==> src/rtl/lc3b_types.sv <==
// lc3b_types: shared LC-3b widths plus line-buffer types.
// Used by mem_line_bridge and line_merge.
package lc3b_types;

    typedef logic [15:0]  lc3b_word;
    typedef logic [1:0]   lc3b_mem_wmask;
    typedef logic [127:0] lc3b_line;
    typedef logic [11:0]  lc3b_line_tag;
    typedef logic [2:0]   lc3b_line_offset;

    typedef enum logic [1:0] {
        MLB_IDLE,
        MLB_FILL,
        MLB_WRITE
    } mlb_state_e;

    function automatic lc3b_word line_word(
        input lc3b_line        l,
        input lc3b_line_offset o
    );
        return l[{o, 4'b0000} +: 16];
    endfunction

endpackage

==> src/rtl/line_merge.sv <==
// line_merge: byte-masked merge of one 16-bit word into a 128-bit line.
// Purely combinational; shared with future cache datapaths.
module line_merge
    import lc3b_types::*;
(
    input  logic [127:0] line_in,
    input  logic [2:0]   offset,
    input  logic [1:0]   mask,
    input  logic [15:0]  word,
    output logic [127:0] line_out
);

    lc3b_line   merged;
    logic [6:0] base;

    // overwrite the enabled bytes of the addressed word
    always_comb begin
        merged = line_in;
        base   = {offset, 4'b0000};
        if (mask[0]) merged[base +: 8] = word[7:0];
        if (mask[1]) merged[base + 7'd8 +: 8] = word[15:8];
    end

    assign line_out = merged;

endmodule

==> src/rtl/mem_line_bridge.sv <==
// mem_line_bridge: one-line read buffer, write-through to 128-bit pmem.
// Optional MEM_LINE_BRIDGE_STATS_EN adds hit_count/miss_count outputs.
module mem_line_bridge
    import lc3b_types::*;
(
    input  logic         clk,
    input  logic         reset_n,
    input  logic [15:0]  mem_address,
    input  logic         mem_read,
    input  logic         mem_write,
    input  logic [1:0]   mem_byte_enable,
    input  logic [15:0]  mem_wdata,
    output logic [15:0]  mem_rdata,
    output logic         mem_resp,
    output logic [15:0]  pmem_address,
    output logic         pmem_read,
    output logic         pmem_write,
    output logic [127:0] pmem_wdata,
    input  logic [127:0] pmem_rdata,
    input  logic         pmem_resp
`ifdef MEM_LINE_BRIDGE_STATS_EN
    ,
    output logic [15:0]  hit_count,
    output logic [15:0]  miss_count
`endif
);

    mlb_state_e      state, state_next;
    lc3b_line        line_q, line_merged;
    lc3b_line_tag    tag_q, fill_tag_q, req_tag;
    lc3b_line_offset req_off;
    logic            valid_q;
    logic            hit, wr_req, rd_req;
    logic            line_load, merge_en, fill_tag_en;

    assign req_tag   = mem_address[15:4];
    assign req_off   = mem_address[3:1];
    assign hit       = valid_q && (tag_q == req_tag);
    assign wr_req    = mem_write;
    assign rd_req    = mem_read && !mem_write;
    assign mem_rdata = line_word(line_q, req_off);

    line_merge u_merge (
        .line_in  (line_q),
        .offset   (req_off),
        .mask     (mem_byte_enable),
        .word     (mem_wdata),
        .line_out (line_merged)
    );

    // state register; reset drops any pmem request at once
    always_ff @(posedge clk or negedge reset_n) begin
        if (!reset_n) state <= MLB_IDLE;
        else          state <= state_next;
    end

    // next state, handshakes and pmem drive
    always_comb begin
        state_next   = state;
        mem_resp     = 1'b0;
        pmem_read    = 1'b0;
        pmem_write   = 1'b0;
        pmem_address = 16'h0000;
        pmem_wdata   = '0;
        line_load    = 1'b0;
        merge_en     = 1'b0;
        fill_tag_en  = 1'b0;
        unique case (state)
            MLB_IDLE: begin
                if (wr_req) begin
                    if (!hit) begin
                        fill_tag_en = 1'b1;
                        state_next  = MLB_FILL;
                    end else if (mem_byte_enable == 2'b00) begin
                        mem_resp = 1'b1;
                    end else begin
                        merge_en   = 1'b1;
                        state_next = MLB_WRITE;
                    end
                end else if (rd_req) begin
                    if (hit) begin
                        mem_resp = 1'b1;
                    end else begin
                        fill_tag_en = 1'b1;
                        state_next  = MLB_FILL;
                    end
                end
            end
            MLB_FILL: begin
                pmem_read    = 1'b1;
                pmem_address = {fill_tag_q, 4'b0000};
                if (pmem_resp) begin
                    line_load  = 1'b1;
                    state_next = MLB_IDLE;
                end
            end
            MLB_WRITE: begin
                pmem_write   = 1'b1;
                pmem_address = {tag_q, 4'b0000};
                pmem_wdata   = line_q;
                if (pmem_resp) begin
                    mem_resp   = 1'b1;
                    state_next = MLB_IDLE;
                end
            end
            default: state_next = MLB_IDLE;
        endcase
    end

    // buffered line, its tag and the tag being filled
    always_ff @(posedge clk or negedge reset_n) begin
        if (!reset_n) begin
            line_q     <= '0;
            tag_q      <= '0;
            fill_tag_q <= '0;
            valid_q    <= 1'b0;
        end else begin
            if (fill_tag_en) fill_tag_q <= req_tag;
            if (line_load) begin
                line_q  <= pmem_rdata;
                tag_q   <= fill_tag_q;
                valid_q <= 1'b1;
            end else if (merge_en) begin
                line_q <= line_merged;
            end
        end
    end

`ifdef MEM_LINE_BRIDGE_STATS_EN
    logic fill_done_q;

    // a request that needed a fill is not a hit when it finally responds
    always_ff @(posedge clk or negedge reset_n) begin
        if (!reset_n) begin
            fill_done_q <= 1'b0;
            hit_count   <= '0;
            miss_count  <= '0;
        end else begin
            if (fill_tag_en && miss_count != 16'hFFFF)
                miss_count <= miss_count + 16'd1;
            if (mem_resp && !fill_done_q && hit_count != 16'hFFFF)
                hit_count <= hit_count + 16'd1;
            if (line_load)     fill_done_q <= 1'b1;
            else if (mem_resp) fill_done_q <= 1'b0;
        end
    end
`endif

endmodule

==> config.mk <==
export PLATFORM = asap7
export DESIGN_NAME = mem_line_bridge
export DESIGN_NICKNAME = d
export VERILOG_FILES = /design/src/rtl/lc3b_types.sv /design/src/rtl/line_merge.sv /design/src/rtl/mem_line_bridge.sv
export SDC_FILE = /design/constraint.sdc
export NUM_CORES = 1
export LEC_CHECK = 0
export BUFFER_PORTS_ARGS = -buffer_cell BUFx2_ASAP7_75t_R
export CORE_MARGIN = 0.75
export CORE_UTILIZATION = 30
export CORNER = BC
export DETAILED_ROUTE_END_ITERATION = 7
export SETUP_SLACK_MARGIN = 15.0
export SYNTH_ARGS = -nofsm -noshare
export SYNTH_HDL_FRONTEND = slang
export SYNTH_SLANG_ARGS = --single-unit
==> constraint.sdc <==
# times in ps, capacitances in fF
create_clock -name clk -period 210 [get_ports clk]
set_input_delay 31.5 -clock clk [delete_from_list [all_inputs] [get_ports clk]]
set_output_delay 31.5 -clock clk [all_outputs]
set_load 5 [all_outputs]
Word-level counts from Yosys, hierarchy flattened
Index checks and enable logic that the tools add are counted.
{"block": "totals", "output_inout_bits": 163, "reg_bits": 155}
{"block": "op_classes", "add_sub_neg": 3, "n_eq_ne": 7, "n_shift": 5, "n_reduce_logical": 8, "muxes": 33}
{"cell": "2-to-1 mux 128 bit", "n": 5}
{"cell": "bitwise mux 128 bit", "n": 2}
{"cell": "variable shift 8 x 9 -> 128 bit (first input constant)", "n": 2}
{"cell": "indexed part select 8 x 9 -> 128 bit", "n": 2}
{"cell": "indexed part select 128 x 8 -> 16 bit", "n": 1}
{"cell": "one-hot mux 16 bit (2 select lines)", "n": 1}
{"cell": "negator 7 -> 9 bit", "n": 2}
{"cell": "2-to-1 mux 1 bit", "n": 17}
{"cell": "== test 12 bit", "n": 1}
{"cell": "2-to-1 mux 2 bit", "n": 6}
{"cell": "inequality test 3 bit (second input constant)", "n": 3}
{"cell": "adder 7 x 4 -> 7 bit (second input constant)", "n": 1}
{"cell": "logical NOT 2 bit", "n": 2}
{"cell": "one-hot mux 2 bit (2 select lines)", "n": 1}
{"cell": "AND reduction 4 bit", "n": 1}
{"cell": "== test 2 x 1 -> 1 bit (second input constant)", "n": 1}
{"cell": "== test 2 bit (second input constant)", "n": 1}
{"cell": "logical AND 1 bit", "n": 2}
{"cell": "inequality test 2 x 1 -> 1 bit (second input constant)", "n": 1}
{"cell": "one-hot mux 1 bit (2 select lines)", "n": 1}
{"cell": "nonzero test 2 bit", "n": 1}
{"cell": "OR reduction 2 bit", "n": 1}
{"cell": "logical NOT 1 bit", "n": 1}

Depth between registers and ports, before layout
Gate-level depths: netlist (run 1).
{"block": "logic_depth", "word_depth": 8, "ltp_mapped": 8}

Modules after synthesis
Synthesis (run 1) repeated with hierarchy kept, for this count alone.
{"block": "hier_totals", "hier_cells": 1693, "area_unflattened_um2": 195.839}
{"module": "mem_line_bridge", "cells_per_inst": 1367, "seq_area_each_um2": 58.757, "area_each_um2": 163.398, "n_inst": 1}
{"module": "line_merge", "cells_per_inst": 326, "seq_area_each_um2": 0.000, "area_each_um2": 32.440, "n_inst": 1}

Least setup slack after synthesis (run 1)
OpenSTA, ideal clock, no wires.
{"block": "synth_path", "kind": "register to output", "start": "register tag_q[0]", "end": "output port mem_resp", "arrival_ps": 200.1, "t_required_ps": 178.5, "stages_incl_launch_ff": 7, "slack_ps": -21.6, "n_path_buf": 1, "path_cell_list": "DFFASRHQNx1 -> AO22x1 -> OR4x2 -> NOR2x2 -> BUFx6f -> AND4x1 -> AO21x1"}
{"block": "synth_via", "elab_chain_len": 6, "word_cells_on_any_way": 7, "cone_classes": "1 x eq/ne; 5 x mux; 1 x reduce/logical"}
{"element": "from (decl)", "line_no": "mem_line_bridge.sv:30", "source": "lc3b_line_tag tag_q, fill_tag_q, req_tag;"}
{"element": "from (signal assigned)", "line_no": "mem_line_bridge.sv:121", "source": "tag_q <= fill_tag_q;"}
{"element": "== test 12 bit (*)", "line_no": "mem_line_bridge.sv:38", "source": "assign hit = valid_q && (tag_q == req_tag);"}
{"element": "logical AND 1 bit (*)", "line_no": "mem_line_bridge.sv:38"}
{"element": "2-to-1 mux 1 bit", "line_no": "mem_line_bridge.sv:81", "source": "if (hit) begin"}
{"element": "2-to-1 mux 1 bit", "line_no": "mem_line_bridge.sv:80", "source": "end else if (rd_req) begin"}
{"element": "2-to-1 mux 1 bit (*)", "line_no": "mem_line_bridge.sv:70", "source": "if (wr_req) begin"}
{"element": "one-hot mux 1 bit (2 select lines) (*)", "line_no": "mem_line_bridge.sv:68", "source": "unique case (state)"}
{"element": "to (decl)", "line_no": "mem_line_bridge.sv:14", "source": "output logic mem_resp,"}
Mark *: on every way between the ends. The rest lies on a longest branch, timed or not.

Worst setup path after layout (run 1)
{"block": "layout_path", "start": "register tag_q[2]", "end": "output port mem_resp"}
The elaborated chain is that of the path after synthesis.

==> results.md, run 1 <==
- Status: finished, violations left
- Violated checks: setup timing
- Final Hold Viols: 0
- Root buf cell: BUFx8
- DIE AREA: 575 um^2
- Worst r2r src: tag_q[2]
- Gp weighted congestion: 0.575
- Max-Cap Viols: 0
- Net Switching: 2.16 mW
- Largest net degree at the start of global routing: between 80 and 90
- RSZ-0062 raised after global routing: true
- CP bufs+invs: 2
- Reg2reg setup slack: -36 ps
- Area leader, netlist: DFFASRHQNx1
- Wire per inst: 3.23 um
- Synthesized flop and latch total: 155
- Cell area after layout: roughly 230 um^2
- Element type at the critical path end: output pin
- CTS buffer count: 17
- CTS HTree Levels: 4
- Register area share after synthesis: 38.8%
- Clock-pin slew on the worst setup and hold paths: 11 ps
- Cells after DPL: 1,751
- CP required: approximately 180 ps
- CP arrival: 244 ps
- Clk Latency, worst-skew pair: roughly 62 ps
- Slew margin rel.: 38.3%
- Share of Yosys cell area claimed by the top area cell type: about two fifths
- WL M3: 3020 um
- Mapped Cells: approximately 1,100
- Slew @ Worst Pin: 197 ps
- Synth area leaders: DFFASRHQNx1 (39%), AND3x1 (17%), AO221x2 (7.6%)
- Placed wire-length estimate: 4570 um
- Clock skew: around 5.6 ps
- First-pass GRT wire length: 9040 um
- Detailed Route Iter0 Violations: 585
- Most common cell after layout, fill and taps aside: BUFx2
- Synth-to-Final Area Change: 51.7%
- Number of clock sinks: between 150 and 200
- FMAX: 3630 MHz
- Synth Warn #: 1
- Initial core utilization: 30.1%
- Final hold slack: 4.25 ps
- Antenna Nets Post-Route: 0
- Placed cell area: 190 um^2
- Logic pwr share: between 40 and 50%
- Multi-input combinational cell area: approximately 81 um^2
- Power density over the cells: 25,700 nW/um^2
- Global-route usage over all layers: 13.2%
- Sequential share of power: 31.7%
- Die height: 24.0 um
- Slowest-stage cell, CP: DFFASRHQNx1
- Net Sw Frac: 36.5%
- M2 WL: about 2200 um
- Max incr delay on CP: 44 ps
- Leakage power: 135 nW
- Most used DFF post-synth: DFFASRHQNx1
- Worst Path Max Fanout: 2
- Worst min-delay path class: primary input to async pin
- M4 WL post-DR: 1040 um
- Vias per cell: 8.00
- Remaining DRCs: 0
- Mean post-synth cell area: 0.137 um^2
- Fraction of registers with async set/reset: 100%
- Worst-path cell chain: XNOR2x2, OR4x1, NOR2x1, BUFx3, AND4x1, AO21x2, BUFx6f
- Maximum vdd drop: 0.00751 V
- Final worst slack: -65.2 ps
- Synthesized cell area: 152 um^2
- Internal power: 3.74 mW
- Die extent in x: 24.0 um
- I/O pin count: 330
- Core Box Area: 503 um^2
- 1st-pass router iterations: 5
- Pins over their slew limit: 0
- Nets: 2,006
- Clock Tree Buf Depth: 2
- Port Buffer Count: 324
- CTS tree: done
- Non-Filler Instances: approximately 2,000
- CP delay by family, top: simple AND/OR/NAND/NOR gates
- Worst setup path start: tag_q[2]
- FILL cells: 2,443
- Remaining Overflow, GRT: 0
- Register Area: 58.8 um^2
- TNS Setup: -9709 ps
- Total Wirelength: 6520 um
- Fin crit share: 131%
- Share of layout cells above drive strength 1: 48.4%
- Vias: approximately 16,000
- Synth cell types: 35
- Most frequent cells in the layout: BUFx2 (311), AND3x1 (282), BUFx3 (235)
- Setup CP Type: flip-flop to output pin
- # setup viols final: 298
- Vias in the first global route: 14,000
- Crit path time final: around 280 ps
- Row cnt: 83
- Worst Setup Start Kind: flip-flop
- N_diodes: 0
- Clock network power share: 23.1%
-- power by group through the flow --
stage	clock network, mW	registers [mW]	logic, mW
3_5_place_dp	0	1.89	2.13
3_3_place_gp	0	1.88	2.11
2_1_floorplan	0	1.86	1.59
4_1_cts	1.37	1.86	2.52
6_report	1.36	1.87	2.67
5_1_grt	1.41	1.88	2.74
-- repair_timing --
item / 4_1_cts / 5_1_grt
hold buffers: 145 / 0
gates resized for setup: 304 / 44
endpoints found under the setup margin: 298 / 300
cloned: 27 / 4
endpoints found under the hold margin: 158 / 0
setup buffers: 41 / 19
pin swaps: 76 / 50
-- metrics by stage --
stage / power (mW) / setup WS, ps / util, %
global placement: 4.00 / -16.7 / 37.8
detailed placement: 4.02 / -19.2 / 37.8
floorplan: 3.45 / -13.7 / -
CTS: 5.75 / -64.7 / 44.9
finish: 5.90 / -65.2 / 45.7
global route: 6.03 / -70.2 / 45.7
-- synth_stat cells (6+ instances only) --
cell and instances:
NAND2x1 37, OR3x1 16, OA22x2 8, NOR2x1 10, INVx1 140, AND5x2 8
DFFASRHQNx1 155, AOI21x1 16, OA21x2 36, AND5x1 8, AND2x2 18, BUFx2 101
AND3x1 289, OA211x2 17, OA222x2 6, AO221x2 72, AO221x1 57, OAI22x1 44
OR5x1 16, AO21x1 27
-- worst paths after layout --
path	end	depth (start not counted)
hold reg to reg	fill_tag_q[7]	1
min in group clk	line_q[96]	4
max in group asynchronous	line_q[81]	3
setup reg to reg	line_q[75]	9
hold / removal	tag_q[5]	3
setup / recovery	mem_resp	7
-- layout make-up --
cell class	instances	share of cell area, %
clock buffers	22	2.63
clock inverters	9	0.336
inverters	140	2.72
multi-input cells	705	35.1
flip-flops and latches	155	25.6
well taps	166	2.11
tie cells	159	3.03
repair buffers	661	28.5
-- flip-flops by register name (all words and copies together) (netlist names) --
name        count
line_q        128
fill_tag_q     12
tag_q          12
valid_q         1
state           2
-- cells by family (layout without fill, tap and decap cells) --
logic type / count (synthesis) / after routing / share of synthesized area [%]
xor+xnor: 7 / 7 / 0.760
flops: 155 / 155 / 38.8
compound gates: 285 / 285 / 25.5
other cells: 2 / 159 / 0.0577
buf+inv: 247 / 832 / 9.36
simple gates: 413 / 413 / 25.5
-- per-layer routing --
layer,up-vias,global-route usage [%],share of wire (%)
M7,-,0,0
M6,0,0,0.046
M5,2,3.27,3.5
M4,258,5.28,16
M3,1770,25.5,46
M2,8685,30.8,34
M1,5428,-,-
-- worst register-to-register path, delay by kind of cell, from the launching register on --
kind,cells,stage delay (ps)
flops,1,44
simple gates,3,74
compound gates,1,28
buf+inv,4,57
xor+xnor,1,27
(Power assumes the default switching activity.)
==> run 2, diff against run 1 <==
TNS_END_PERCENT = 5   (was default)
==> run 2 against run 1 <==
  * The flow still finishes with violations (setup timing)
  * Global-route usage fell by 0.45 points
  * Register-to-register slack got worse by 8 ps
  * Via count fell by 1.8%
  * Largest power group unchanged
  * Clock power rose by 3%
  * Highest routed layer unchanged
  * Clock-buffer cell count fell by 1
==> results.md, run 2 (synthesis gave the netlist of run 1 again) <==
- Status: finished, violations left
- Core Box Area: about 500 um^2
- Maximum vdd drop: 0.00803 V
- Largest net degree at the start of global routing: 89
- DIE AREA: 575 um^2
- Power density over the cells: roughly 26,000 nW/um^2
- Die extent in x: 24.0 um
- Worst min-delay path class: primary input to flip-flop
- FMAX: roughly 3700 MHz
- Nets: 1,931
- Pwr Total: 5.68 mW
- Root buf cell: BUFx8
- Gp weighted congestion: about 0.61
- CP required: 179 ps
- Worst Setup Start Kind: flip-flop
- RSZ-0062 raised after global routing: true
- Port Buffer Count: 324
- Element type at the critical path end: output pin
- I/O pin count: 330
- Violated checks: setup timing
- Slew @ Worst Pin: around 160 ps
- Placed wire-length estimate: 4610 um
- Antenna Nets Post-Route: 0
- Clock-pin slew on the worst setup and hold paths: 13 ps
- Synth-to-Final Area Change: 42.8%
- Most common cell after layout, fill and taps aside: BUFx2
- Wire per inst: 3.29 um
- Biggest register: line_q
- WL M3: 2920 um
- N_diodes: 0
- Vias in the first global route: 13,500
- Remaining Overflow, GRT: 0
- 1st-pass router iterations: 4
- Hold Crit Depth: 4
- Number of flip-flops in the largest register: 128
- Placed cell area: ~190 um^2
- Remaining DRCs: 0
- Detailed Route Iter0 Violations: 603
- CTS HTree Levels: 4
- Cell area after layout: 216 um^2
- Max-Cap Viols: 0
- Biggest regs: line_q (128), fill_tag_q (12), tag_q (12)
- Most frequent cells in the layout: BUFx2 (319), AND3x1 (284), BUFx3 (205)
- CTS tree: done
- Max Used Layer: M6
- CP arrival: 239 ps
- Clock Tree Buf Depth: 2
- M2 WL: around 2200 um
- Clk Latency, worst-skew pair: 63 ps
- Worst setup path start: tag_q[9]
- Number of clock sinks: 155
- Crit path time final: 271 ps
- Vias: 15,900
- Number of cells on the worst reg-to-reg path: 8
- Final worst slack: -60.7 ps
- Leakage power: 119 nW
- Share of layout cells above drive strength 1: 46.0%
- Worst Min Path Start: pmem_rdata[54]
- Global-route usage over all layers: approximately an eighth
- Vias per cell: 8.16
- # setup viols final: 300
- Total Wirelength: about 6400 um
- Initial core utilization: 30.1%
- Worst r2r src: tag_q[9]
- Clock skew: between 7 and 8 ps
- Die height: 24.0 um
- Worst Path Max Fanout: 2
- Final Hold Viols: 0
- Pins over their slew limit: 0
- M4 WL post-DR: 1040 um
- First-pass GRT wire length: 8680 um
- CTS buffer count: 17
- Row cnt: 83
- Setup CP Type: flip-flop to output pin
- Fin crit share: 129%
- Slew margin rel.: 49.3%
-- run 2: through the flow --
stage	instances	util [%]	hold slack [ps]	setup slack [ps]	setup TNS [ps]
final	1943	43.0	0.578	-60.7	-9295
after global routing	1943	43.0	0.0492	-67.9	-10717
after CTS	1927	42.1	0.408	-63.7	-8411
after detailed placement	1736	37.5	43.2	-18.2	-1597
after global placement	1736	37.5	42.7	-15.2	-1432
after floorplan	1266	-	14.6	-13.7	-977
-- run 2: worst max-delay path, cell delays in order (launching register included) --
cell and delay (ps):
DFFASRHQNx1 47, XNOR2x2 27, OR4x1 26, NOR2x1 11, BUFx6f 13, AND4x1 22
AO21x2 15, BUFx6f 14
-- run 2: worst paths after layout --
path | endpoint | slack, ps
max | mem_resp | -61
min | line_q[54] | 0.6
max reg2reg | line_q[82] | -44
min reg2reg | fill_tag_q[7] | 43
max in group asynchronous | line_q[75] | 130
min in group asynchronous | line_q[114] | 3
-- run 2: cell type report --
type | instances | area, um^2
Sequential cell | 155 | 58.8
Timing Repair Buffer | 586 | 53.0
Inverter | 140 | 6.25
Clock buffer | 21 | 5.96
Fill cell | 2512 | 287
Tie cell | 159 | 6.95
Tap cell | 166 | 4.84
Clock inverter | 11 | 1.22
Multi-Input combinational cell | 705 | 79.4
-- run 2: power breakdown --
part           internal, mW  total (mW)  switching [mW]
combinational          1.14        2.41            1.26
clock                 0.845        1.40           0.553
sequential             1.57        1.87           0.308
-- run 2: metal layers --
| layer | GRT usage (%) | vias to the layer above |
|---|---|---|
| M1 | - | 5279 |
| M2 | 28.9 | 8574 |
| M3 | 24.2 | 1731 |
| M4 | 6.33 | 264 |
| M5 | 3.38 | 2 |
| M6 | 0 | 0 |
| M7 | 0 | - |
-- run 2: timing repair --
action / 4_1_cts / 5_1_grt
hold buffers: 146 / 6
endpoints found under the hold margin: 263 / 6
resized for setup: 200 / 52
pin swaps: 82 / 48
endpoints found under the setup margin: 300 / 301
setup buffers: 7 / 3
gates cloned: 6 / 7
